File: src/rtl/mergesort_sched.sv
// mergesort_sched: round-robin command scheduler for the shared MergeSort accelerator
module mergesort_sched #(
   parameter int ADDR_W  = 8,
   parameter int LEN_W   = 8,
   parameter int MAX_LEN = 16,
   parameter int TIMEOUT = 1024
) (
   input  logic                clock_i,
   input  logic                reset_ni,
   input  logic [1:0]          req_valid_i,
   output logic [1:0]          req_ready_o,
   input  logic [2*ADDR_W-1:0] req_base_i,
   input  logic [2*LEN_W-1:0]  req_len_i,
   output logic                acc_start_o,
   output logic                acc_abort_o,
   output logic [ADDR_W-1:0]   acc_base_o,
   output logic [LEN_W-1:0]    acc_len_o,
   input  logic                acc_done_i,
   output logic                resp_valid_o,
   output logic                resp_id_o,
   output logic [1:0]          resp_status_o,
   output logic                stall_o,
   output logic                busy_o
);
   localparam int CNT_W = (TIMEOUT > 1) ? $clog2(TIMEOUT) : 1;
   localparam logic [CNT_W-1:0] CNT_LAST = CNT_W'(TIMEOUT - 1);
   localparam logic [1:0] ST_OK  = 2'b00;
   localparam logic [1:0] ST_LEN = 2'b01;
   localparam logic [1:0] ST_TO  = 2'b10;

   typedef enum logic [1:0] {IDLE, ISSUE, WAIT, RESP} state_t;

   state_t             state_q, state_d;
   logic               last_q, last_d;
   logic               id_q, id_d;
   logic [1:0]         status_q, status_d;
   logic [ADDR_W-1:0]  base_q, base_d;
   logic [LEN_W-1:0]   len_q, len_d;
   logic [CNT_W-1:0]   cnt_q, cnt_d;
   logic               grant;
   logic [LEN_W-1:0]   sel_len;
   logic               len_bad;
   logic               len_trivial;

   // port not granted last wins a tie; otherwise whichever port is valid
   assign grant       = (&req_valid_i) ? ~last_q : req_valid_i[1];
   assign sel_len     = grant ? req_len_i[LEN_W +: LEN_W] : req_len_i[0 +: LEN_W];
   assign len_bad     = 32'(sel_len) > MAX_LEN;
   assign len_trivial = sel_len <= LEN_W'(1);

   assign acc_base_o    = base_q;
   assign acc_len_o     = len_q;
   assign resp_id_o     = id_q;
   assign resp_status_o = status_q;
   assign busy_o        = state_q != IDLE;
   assign stall_o       = busy_o && !id_q;

   // state and job registers; reset drops any job in flight silently
   always_ff @(posedge clock_i or negedge reset_ni) begin
      if (!reset_ni) begin
         state_q  <= IDLE;
         last_q   <= 1'b1;
         id_q     <= 1'b0;
         status_q <= ST_OK;
         base_q   <= '0;
         len_q    <= '0;
         cnt_q    <= '0;
      end else begin
         state_q  <= state_d;
         last_q   <= last_d;
         id_q     <= id_d;
         status_q <= status_d;
         base_q   <= base_d;
         len_q    <= len_d;
         cnt_q    <= cnt_d;
      end
   end

   // next-state and pulse outputs; done beats timeout in the same WAIT cycle
   always_comb begin
      state_d      = state_q;
      last_d       = last_q;
      id_d         = id_q;
      status_d     = status_q;
      base_d       = base_q;
      len_d        = len_q;
      cnt_d        = cnt_q;
      req_ready_o  = 2'b00;
      acc_start_o  = 1'b0;
      acc_abort_o  = 1'b0;
      resp_valid_o = 1'b0;
      case (state_q)
         IDLE: if (|req_valid_i) begin
            req_ready_o = grant ? 2'b10 : 2'b01;
            last_d      = grant;
            id_d        = grant;
            base_d      = grant ? req_base_i[ADDR_W +: ADDR_W] : req_base_i[0 +: ADDR_W];
            len_d       = sel_len;
            status_d    = len_bad ? ST_LEN : ST_OK;
            state_d     = (len_bad || len_trivial) ? RESP : ISSUE;
         end
         ISSUE: begin
            acc_start_o = 1'b1;
            cnt_d       = '0;
            state_d     = WAIT;
         end
         WAIT: begin
            cnt_d = (cnt_q == CNT_LAST) ? cnt_q : cnt_q + 1'b1;
            if (acc_done_i) begin
               status_d = ST_OK;
               state_d  = RESP;
            end else if (cnt_q == CNT_LAST) begin
               acc_abort_o = 1'b1;
               status_d    = ST_TO;
               state_d     = RESP;
            end
         end
         RESP: begin
            resp_valid_o = 1'b1;
            state_d      = IDLE;
         end
         default: state_d = IDLE;
      endcase
   end
endmodule

File: config.mk
export PLATFORM = asap7
export DESIGN_NAME = mergesort_sched
export DESIGN_NICKNAME = d
export VERILOG_FILES = /design/src/rtl/mergesort_sched.sv
export SDC_FILE = /design/constraint.sdc
export NUM_CORES = 1
export LEC_CHECK = 0
export ABC_AREA = 1
export BUFFER_PORTS_ARGS = -buffer_cell BUFx2_ASAP7_75t_R
export CAP_MARGIN = 5
export CORE_UTILIZATION = 48
export CORNER = TC
export DETAILED_ROUTE_END_ITERATION = 7
export PLACE_DENSITY = 0.78
export SLEW_MARGIN = 20
export SYNTH_ARGS = -nofsm -noshare
export SYNTH_HDL_FRONTEND = slang
export SYNTH_SLANG_ARGS = --single-unit
File: constraint.sdc
# times in ps, capacitances in fF
create_clock -name clock_i -period 230 [get_ports clock_i]
set_input_delay 23 -clock clock_i [delete_from_list [all_inputs] [get_ports clock_i]]
set_output_delay 23 -clock clock_i [all_outputs]
set_load 3 [all_outputs]
==> results of run 1 <==
[state kept, by name, indices dropped and copies added (netlist names)]
| signal | flops |
|---|---|
| acc_base_o | 8 |
| acc_len_o | 8 |
| cnt_q | 10 |
| last_q | 1 |
| resp_id_o | 1 |
| resp_status_o | 2 |
| state_q | 2 |
[where the power goes]
group	total, mW	internal [mW]	switching, mW
Clock	0.103	0.0462	0.0565
Combinational	0.632	0.305	0.327
Sequential	0.284	0.235	0.0489
[worst max-delay path: stages (launching register included)]
cell and delay (ps):
DFFASRHQNx1 75, NOR2x2 20, NAND2x2 13, NOR3x1 20, NAND2x1 15, OR3x1 35
INVx2 11, BUFx6f 17
[stage by stage]
step	instance area, sq um	instances	setup slack, ps	setup TNS (ps)	hold WS (ps)
floorplan	29.45	236	-7.853	-76.25	-3.668
finish	43.32	425	-52.80	-436.4	6.566
global placement	37.27	373	-5.306	-10.67	40.61
CTS	41.38	414	-58.02	-135.9	4.602
detailed placement	37.27	373	-5.965	-38.80	40.25
global route	43.32	425	-65.81	-661.1	1.146
[per-layer routing]
metal	track usage	part of all wire
M2	0.1660	0.32
M5	0.03264	0.056
M6	0	0
M4	0.03401	0.11
M3	0.1617	0.51
M7	0	0
[Yosys cell counts (all sizes together)]
master	instances
OAI21	19
DFFASRHQN	32
OR4	2
AOI21	7
AO21	13
INV	41
AND2	4
AO32	1
NOR2	33
AND3	2
TIEHI	1
BUF	5
NAND2	30
NAND3	2
XOR2	3
AO221	8
OR3	1
NOR3	1
[cells by family after synthesis]
family | Yosys count | share of synthesized area
AOI/OAI and AO/OA | 48 | 0.1942
xor gates and xnor gates | 3 | 0.01713
buffers and inverters | 46 | 0.08775
DFF | 32 | 0.4320
other | 1 | 0.001558
and+or+nand+nor | 75 | 0.2674
[layout make-up]
cell class / instances / share of cell area
Sequential cell: 32 / 0.2800
Clock buffer: 7 / 0.01481
Timing Repair Buffer: 129 / 0.2572
Tie cell: 32 / 0.03231
Tap cell: 56 / 0.03770
Multi-Input combinational cell: 127 / 0.3299
Inverter: 41 / 0.04645
Clock inverter: 1 / 0.001683
[what timing repair did]
action	4_1_cts	5_1_grt
hold buffers	20	0
endpoints found under the setup margin	22	32
setup buffers	13	10
resized for setup	20	22
gates cloned	0	2
pin swaps	16	13
endpoints found under the hold margin	29	0
[worst max path at each step]
stage                                      end  slack [ps]  cells after the start
final                              acc_abort_o         -53                      7
after global routing               acc_abort_o         -66                      7
after CTS                          acc_abort_o         -58                      7
after detailed placement           acc_abort_o          -6                      7
after global placement             acc_abort_o          -5                      7
after floorplan           cnt_q[8]$_DFFE_PN0P_          -8                      7
==> summary.md, run 1 <==
| Metric | Value |
|---|---|
| Final setup violation count | 31 |
| Most frequent cells in the layout | 82 x BUFx2, 40 x BUFx3, 35 x INVx1 |
| Final core occ | 0.7525 |
| Layout fillers | 296 |
| Area of the multi-input gates | 14.29 sq um |
| Final Skew | 4.267 ps |
| Hold Path Origin | req_base_i[2] |
| Final Cycle Share | 1.230 |
| Fmax | 3536 MHz |
| DR WL/cell | 1.384 microns |
| Final slew viol count | 0 |
| RSZ-0062 raised after global routing | yes |
| Post-Route WL | 588 microns |
| Largest net degree at the start of global routing | 21 |
| Detailed Routing Iterations Pass 1 | 4 |
| Vias | 2,334 |
| Hold Vio Cnt, Final | 0 |
| Crit path capture type | output pin |
| # port buffers | 62 |
| Largest fanout on the critical path | 3 |
| Die width | 9.648 microns |
| VDD IR max | 0.005749 V |
| Synth area leader | DFFASRHQNx1 |
| Routability-driven placement congestion ratio | 0.5158 |
| Sequential element share of the synthesized area | 0.4320 |
| Clock sink count | 32 |
| Avg Inst Size Synth | 0.1370 sq um |
| Failing checks | setup timing |
| Minimum clock period | 282.8 ps |
| Sequential Area | 12.13 sq um |
| M3 wire length | 302 microns |
| Hold Crit Class | primary input to register |
| Setup ws final | -52.80 ps |
| M4 Wirelength | 64 microns |
| H-tree levels | 2 |
| Top cell type's share of synthesized area | 0.4320 |
| FF-to-FF setup slack | -23 ps |
| Reg2Reg Capture Point | cnt_q[7]$_DFFE_PN0P_ |
| HPWL Detailed | 419 microns |
| R2R Path Start | cnt_q[0]$_DFFE_PN0P_ |
| Height of the die | 9.648 microns |
| Outcome | finished, violations left |
| Commonest non-fill, non-tap cell in the layout | BUFx2 |
| Post-synth cell types | 24 |
| Via/cell ratio | 5.492 |
| GRT Util Overall | 0.08050 |
| Total die area | 93.08 sq um |
| Crit path DAT | 260 ps |
| Worst Tran Pin Value | 90.04 ps |
| Vias in the first global route | 2,175 |
| Worst-Skew Late Latency | 51 ps |
| DRC violation count after routing | 0 |
| Crit path from | cnt_q[0]$_DFFE_PN0P_ |
| First-pass GRT wire length | 934 microns |
| P&R area growth vs syn | 54.26% |
| Leak Pwr | 34.41 nW |
| Top post-synthesis cells by area | DFFASRHQNx1 43%, NOR2x1 9.0%, OAI21x1 7.9% |
| Seq cells post-synth | 32 |
| 1st-iter DRT viols | 51 |
| Count of warnings emitted by yosys | 1 |
| WL M2 | 188 microns |
| Total power | 1.019 mW |
| Crit start category | register |
| CTS clk-pin slew, worst paths | 31 ps |
| Core Area | 57.56 sq um |
| Num rows | 28 |
| CTS tree | done |
| Max Cap Violations | 0 |
| Total grt overflow | 0 |
| Reg2reg path depth | 8 |
| Starting Density | 0.4878 |
| CTS Buffer Depth | 2 |
| CP Class | register to output pin |
| CTS root buf | BUFx2 |
| Diodes inserted | 0 |
| Hold depth | 3 |
| Post-route ant nets | 0 |
| IO Count | 63 |
| Share of cells above drive strength 1 | 0.4688 |
| Worst path required time | 207 ps |
| Mapped Area | 28.08 sq um |
| Max_slew headroom | 0.7186 |
| Post-Syn Instances | 205 |
| Power per cell area | 23,520 nW/um^2 |
| CTS Buf Count | 5 |
| Number of nets in the layout | 405 |
| Worst Hold End | acc_base_o[2]$_DFFE_PN0P_ |
(Power assumes the default switching activity.)
==> run 2, diff against run 1 <==
--- a/config.mk
+++ b/config.mk
@@ -8,10 +8,13 @@
 export ABC_AREA = 1
 export BUFFER_PORTS_ARGS = -buffer_cell BUFx2_ASAP7_75t_R
 export CAP_MARGIN = 5
-export CORE_UTILIZATION = 48
+export CELL_PAD_IN_SITES_DETAIL_PLACEMENT = 1
+export CELL_PAD_IN_SITES_GLOBAL_PLACEMENT = 1
+export CORE_UTILIZATION = 37
 export CORNER = TC
 export DETAILED_ROUTE_END_ITERATION = 7
-export PLACE_DENSITY = 0.78
+export GPL_TIMING_DRIVEN = 0
+export PLACE_DENSITY_LB_ADDON = 0.1
 export SLEW_MARGIN = 20
 export SYNTH_ARGS = -nofsm -noshare
 export SYNTH_HDL_FRONTEND = slang
==> run 2 against run 1 <==
The run ends with hold timing, setup timing unresolved. Sequential share of layout area decreased by 0.35 points. Core utilization decreased by 15 points. Via count increased by 0.77%. First-iteration DRC count increased by 41%. Flip-flop and latch count unchanged. Sequential power about the same. Critical path depth unchanged. Register-to-register slack about the same. Power increased by 2.7%. Critical endpoint unchanged.
==> summary.md, run 2 (same netlist as run 1, synthesis figures left out) <==
| Metric | Value |
|---|---|
| Outcome | finished, violations left (unchanged) |
| Failing checks | hold timing, setup timing (was setup timing) |
| Setup ws final | -52.50 ps (was -52.80 ps) |
| Most frequent cells in the layout | 82 x BUFx2, 33 x INVx1, 32 x DFFASRHQNx1, 32 x TIEHIx1, 32 x BUFx3 (was 82 x BUFx2, 40 x BUFx3, 35 x INVx1) |
| Total die area | 114.7 sq um (was 93.08 sq um) |
| Total power | 1.046 mW (was 1.019 mW) |
| Total grt overflow | 0 (unchanged) |
| H-tree levels | 2 (unchanged) |
| Final slew viol count | 0 (unchanged) |
| Placed Area | 35.78 sq um (was 37.27 sq um) |
| Starting Density | 0.3883 (was 0.4878) |
| DRC violation count after routing | 0 (unchanged) |
| First-pass GRT wire length | 1071 microns (was 934 microns) |
| VDD IR max | 0.005951 V (was 0.005749 V) |
| Design Area, Final | 43.87 sq um (was 43.32 sq um) |
| Max_slew headroom | 0.5067 (was 0.7186) |
| P&R area growth vs syn | 56.23% (was 54.26%) |
| CTS clk-pin slew, worst paths | 36 ps (was 31 ps) |
| Worst Tran Pin Value | 157.9 ps (was 90.04 ps) |
| Final setup violation count | 23 (was 31) |
| Fmax | 3540 MHz (was 3536 MHz) |
| Via/cell ratio | 5.483 (was 5.492) |
| GRT Util Overall | 0.07530 (was 0.08050) |
| Post-route ant nets | 0 (unchanged) |
| Vias | 2,352 (was 2,334) |
| Routability-driven placement congestion ratio | 0.5245 (was 0.5158) |
| CTS root buf | BUFx2 (unchanged) |
| Layout fillers | 590 (was 296) |
| Post-Route WL | 719 microns (was 588 microns) |
| Reg2reg path depth | 9 (was 8) |
| Number of nets in the layout | 403 (was 405) |
| Power per cell area | 23,830 nW/um^2 (was 23,520 nW/um^2) |
| Crit path DAT | 260 ps (about the same) |
| IO Count | 63 (unchanged) |
| 1st-iter DRT viols | 72 (was 51) |
| Final Cycle Share | 1.228 (was 1.230) |
| Layout Cells excl Fill | 429 (was 425) |
| CTS Buf Count | 5 (unchanged) |
| RSZ-0062 raised after global routing | yes (unchanged) |
| Leak Pwr | 35.09 nW (was 34.41 nW) |
| Register with the most flip-flops | cnt_q (unchanged) |
| Commonest non-fill, non-tap cell in the layout | BUFx2 (unchanged) |
| Diodes inserted | 0 (unchanged) |
| # port buffers | 62 (unchanged) |
| Hold Crit Class | primary input to asynchronous set/reset pin (was primary input to register) |
| CP Class | register to output pin (unchanged) |
| Largest net degree at the start of global routing | 33 (was 21) |
| Die width | 10.71 microns (was 9.648 microns) |
| Hold Vio Cnt, Final | 1 (was 0) |
| Largest fanout on the critical path | 2 (was 3) |
| Height of the die | 10.71 microns (was 9.648 microns) |
| CTS tree | done (unchanged) |
| Crit start category | register (unchanged) |
| Core Area | 72.32 sq um (was 57.56 sq um) |
| Minimum clock period | 282.5 ps (was 282.8 ps) |
| Detailed Routing Iterations Pass 1 | 4 (unchanged) |
| Crit path capture type | output pin (unchanged) |
| Worst-Skew Late Latency | 53 ps (was 51 ps) |
| Largest register FFs | 10 (unchanged) |
| Share of cells above drive strength 1 | 0.4741 (was 0.4688) |
| Vias in the first global route | 2,368 (was 2,175) |
| CTS Buffer Depth | 2 (unchanged) |
| Max Cap Violations | 0 (unchanged) |
| Worst path required time | 207 ps (about the same) |
| HPWL Detailed | 439 microns (was 419 microns) |
| Hold WS | -0.7205 ps (was 6.566 ps) |
| Final Skew | 4.918 ps (was 4.267 ps) |
| Num rows | 31 (was 28) |
| DR WL/cell | 1.676 microns (was 1.384 microns) |
| Crit path from | cnt_q[0]$_DFFE_PN0P_ (unchanged) |
| Placed insts | 360 (was 373) |
| R2R Path Start | cnt_q[1]$_DFFE_PN0P_ (was cnt_q[0]$_DFFE_PN0P_) |
| Clock sink count | 32 (unchanged) |
==> run 2: changes by cell type in the layout (fill, tap and decap cells not counted), sizes merged <==
cell  change
INV       +1
BUF       -3
==> run 2: timing repair <==
action	4_1_cts	5_1_grt
gates resized for setup	20	30
endpoints found under the hold margin	39	5
setup endpoints to repair	18	38
pin swaps	12	21
gates cloned	1	1
setup buffers	29	10
hold buffers	17	5
==> run 2: worst paths after layout <==
check / endpoint / slack (ps)
max reg2reg: resp_status_o[1]$_DFFE_PN0P_ / -23
min: acc_len_o[6]$_DFFE_PN0P_ / -0.7
max: acc_abort_o / -53
min reg2reg: cnt_q[2]$_DFFE_PN0P_ / 57
min in group clock_i: acc_base_o[6]$_DFFE_PN0P_ / 4
max in group asynchronous: last_q$_DFFE_PN1P_ / 161
==> run 2: area by class of cell <==
cell class,instances,area (sq um),area share
Clock inverter,2,0.1604,0.003656
Tap cell,62,1.808,0.04121
Multi-Input combinational cell,127,14.41,0.3283
Inverter,41,2.041,0.04653
Timing Repair Buffer,122,10.40,0.2370
Buffer,5,0.9623,0.02193
Sequential cell,32,12.13,0.2765
Clock buffer,6,0.5686,0.01296
Tie cell,32,1.400,0.03190
==> run 2: report_power, final <==
part | switching, mW | leakage (nW) | internal [mW]
sequential | 0.0486 | 5.24 | 0.235
combinational | 0.339 | 29.0 | 0.315
clock | 0.0640 | 0.827 | 0.0442
==> run 2: critical path, stage by stage (launching register included) <==
cell         delay (ps)
DFFASRHQNx1          76
NOR2x2               20
NAND2x2              13
NOR3x1               19
NAND2x1              15
OR3x1                36
INVx2                11
BUFx6f               17
==> run 2: through the flow <==
| stage | util | setup slack, ps | TNS [ps] |
|---|---|---|---|
| after floorplan | - | -7.853 | -76.25 |
| after global placement | 0.4948 | -25.84 | -247.0 |
| after detailed placement | 0.4948 | -27.33 | -268.8 |
| after CTS | 0.5698 | -55.55 | -282.9 |
| after global routing | 0.6067 | -65.13 | -610.7 |
| final | 0.6067 | -52.50 | -350.3 |
==> run 2: per-layer routing <==
metal	wire [microns]	vias up	GRT usage
M4	73	37	0.04147
M5	36	0	0.03001
M1	-	934	-
M7	0	-	0
M6	0	0	0
M3	364	121	0.1481
M2	245	1260	0.1501
==> run 3, diff against run 2 <==
==> constraint.sdc (replaced) <==
# times in ps, capacitances in fF
create_clock -name clock_i -period 240 [get_ports clock_i]
set_input_delay 24 -clock clock_i [delete_from_list [all_inputs] [get_ports clock_i]]
set_output_delay 24 -clock clock_i [all_outputs]
set_load 3 [all_outputs]
==> run 3 against run 2 <==
The run ends with setup timing unresolved. Global-route usage down 0.31 points. Routed wire length down 11%. Combinational power down 11%. Critical path type unchanged.
==> summary.md, run 3 (same netlist as run 1, synthesis figures left out) <==
| Metric | Value |
|---|---|
| CTS Buffer Depth | 2 (unchanged) |
| Post-Route WL | 643 microns (was 719 microns) |
| Routability-driven placement congestion ratio | 0.5306 (was 0.5245) |
| Hold Crit Class | primary input to asynchronous set/reset pin (unchanged) |
| Max_slew headroom | 0.5277 (was 0.5067) |
| CTS Buf Count | 5 (unchanged) |
| Most used routing layer | M2 (unchanged) |
| Largest net degree at the start of global routing | 33 (unchanged) |
| Total grt overflow | 0 (unchanged) |
| CTS root buf | BUFx2 (unchanged) |
| Total power | 0.9566 mW (was 1.046 mW) |
| GRT Util Overall | 0.07221 (was 0.07530) |
| # port buffers | 62 (unchanged) |
| Die width | 10.71 microns (unchanged) |
| Worst Tran Pin Value | 151.1 ps (was 157.9 ps) |
| Hold Vio Cnt, Final | 0 (was 1) |
| Max Cap Violations | 0 (unchanged) |
| GR Util M4 | 0.04039 (was 0.04147) |
| Final Skew | 4.504 ps (was 4.918 ps) |
| FF-to-FF setup slack | -12 ps (was -23 ps) |
| Vias | 2,285 (was 2,352) |
| Register with the most flip-flops | cnt_q (unchanged) |
| Final slew viol count | 0 (unchanged) |
| Total die area | 114.7 sq um (unchanged) |
| Crit path capture type | output pin (unchanged) |
| Hold WS | 6.077 ps (was -0.7205 ps) |
| Height of the die | 10.71 microns (unchanged) |
| CP Class | register to output pin (unchanged) |
| Share of cells above drive strength 1 | 0.4419 (was 0.4741) |
| Via/cell ratio | 5.506 (was 5.483) |
| VDD IR max | 0.005491 V (was 0.005951 V) |
| Crit start category | register (unchanged) |
| Power per cell area | 22,620 nW/um^2 (was 23,830 nW/um^2) |
| M3 usage | 0.1341 (was 0.1481) |
| Number of nets in the layout | 390 (was 403) |
| Final Cycle Share | 1.187 |
| Largest fanout on the critical path | 3 (was 2) |
| Placed Area | 35.76 sq um (was 35.78 sq um) |
| Num rows | 31 (unchanged) |
| Crit path DAT | 261 ps (was 260 ps) |
| RSZ-0062 raised after global routing | yes (unchanged) |
| 1st-iter DRT viols | 52 (was 72) |
| Worst path required time | 216 ps (was 207 ps) |
| HPWL Detailed | 453.5 microns (was 439 microns) |
| Final setup violation count | 20 (was 23) |
| Most frequent cells in the layout | 79 x BUFx2, 36 x INVx1, 32 x DFFASRHQNx1, 32 x TIEHIx1, 28 x BUFx3 (was 82 x BUFx2, 33 x INVx1, 32 x DFFASRHQNx1, 32 x TIEHIx1, 32 x BUFx3) |
| Outcome | finished, violations left (unchanged) |
| Area of the multi-input gates | 14.29 sq um (was 14.41 sq um) |
| Sequential Area | 12.13 sq um (unchanged) |
| IO Count | 63 (unchanged) |
| Design Area, Final | 42.28 sq um (was 43.87 sq um) |
| H-tree levels | 2 (unchanged) |
| Worst-Skew Late Latency | 50 ps (was 53 ps) |
| First-pass GRT wire length | 1039 microns (was 1071 microns) |
| Failing checks | setup timing (was hold timing, setup timing) |
| Vias in the first global route | 2,309 (was 2,368) |
| Minimum clock period | 284.8 ps |
| Commonest non-fill, non-tap cell in the layout | BUFx2 (unchanged) |
| Leak Pwr | 32.62 nW (was 35.09 nW) |
| Largest register FFs | 10 (unchanged) |
| Layout fillers | 560 (was 590) |
| CTS clk-pin slew, worst paths | 31 ps (was 36 ps) |
| Starting Density | 0.3883 (unchanged) |
| Dpl ws | -16.72 ps (was -27.33 ps) |
| Core Area | 72.32 sq um (unchanged) |
| Grt M2 use | 0.1503 (was 0.1501) |
| CTS tree | done (unchanged) |
| Setup ws final | -44.81 ps (was -52.50 ps) |
| Fmax | 3511 MHz |
| DRC violation count after routing | 0 (unchanged) |
| P&R area growth vs syn | 50.57% (was 56.23%) |
| Clock sink count | 32 (unchanged) |
| Post-route ant nets | 0 (unchanged) |
| Detailed Routing Iterations Pass 1 | 4 (unchanged) |
| DR WL/cell | 1.549 microns (was 1.676 microns) |
| Diodes inserted | 0 (unchanged) |
run 3: cell types whose count changed in the layout (fill, tap and decap cells not counted), sizes merged:
cell,previous run,this run
BUF,133,121
INV,43,41
run 3: per-layer routing:
metal / wire (microns) / part of all wire / vias to the layer above
M2: 230 / 0.36 / 1224
M4: 71 / 0.11 / 33
M6: 0 / 0 / 0
M3: 300 / 0.47 / 121
M5: 40 / 0.062 / 0
M1: - / - / 907
M7: 0 / 0 / -
run 3: final timing paths:
path | from | to | cells after the start
setup / recovery | cnt_q[3]$_DFFE_PN0P_ | acc_abort_o | 7
hold / removal | reset_ni | acc_len_o[5]$_DFFE_PN0P_ | 2
setup reg to reg | cnt_q[3]$_DFFE_PN0P_ | cnt_q[2]$_DFFE_PN0P_ | 8
hold reg to reg | resp_status_o[1]$_DFFE_PN0P_ | resp_status_o[1]$_DFFE_PN0P_ | 1
max in group asynchronous | reset_ni | last_q$_DFFE_PN1P_ | 2
min in group clock_i | req_base_i[2] | acc_base_o[2]$_DFFE_PN0P_ | 3
run 3: per-stage QoR:
step | util | TNS (ps) | cells
6_report | 0.5847 | -179.5 | 415
5_1_grt | 0.5847 | -425.1 | 415
4_1_cts | 0.5617 | -244.6 | 406
3_5_place_dp | 0.4946 | -138.3 | 360
3_3_place_gp | 0.4946 | -117.1 | 360
2_1_floorplan | - | 0 | 236
run 3: cell type report:
| type | count | share of cell area |
|---|---|---|
| Buffer | 4 | 0.01931 |
| Clock buffer | 7 | 0.01690 |
| Inverter | 41 | 0.04724 |
| Multi-Input combinational cell | 127 | 0.3379 |
| Sequential cell | 32 | 0.2869 |
| Tap cell | 62 | 0.04276 |
| Tie cell | 32 | 0.03310 |
| Timing Repair Buffer | 110 | 0.2159 |
run 3: where the power goes:
| part | internal (mW) | switching (mW) | leakage [nW] |
|---|---|---|---|
| combinational | 0.272 | 0.312 | 26.6 |
| clock | 0.0491 | 0.0529 | 0.819 |
| sequential | 0.226 | 0.0446 | 5.24 |
run 3: timing repair:
item,4_1_cts,5_1_grt
gates resized for setup,25,19
setup buffers,21,12
endpoints found under the setup margin,15,36
cloned,1,1
hold buffers,17,0
hold endpoints to repair,39,0
pin swaps,19,19
run 3: critical path, stage by stage, from the launching register on:
cell	delay (ps)
DFFASRHQNx1	69
NOR2x1	24
NAND2x2	16
NOR3x1	21
NAND2x1	16
OR3x1	33
INVx1	11
BUFx3	20
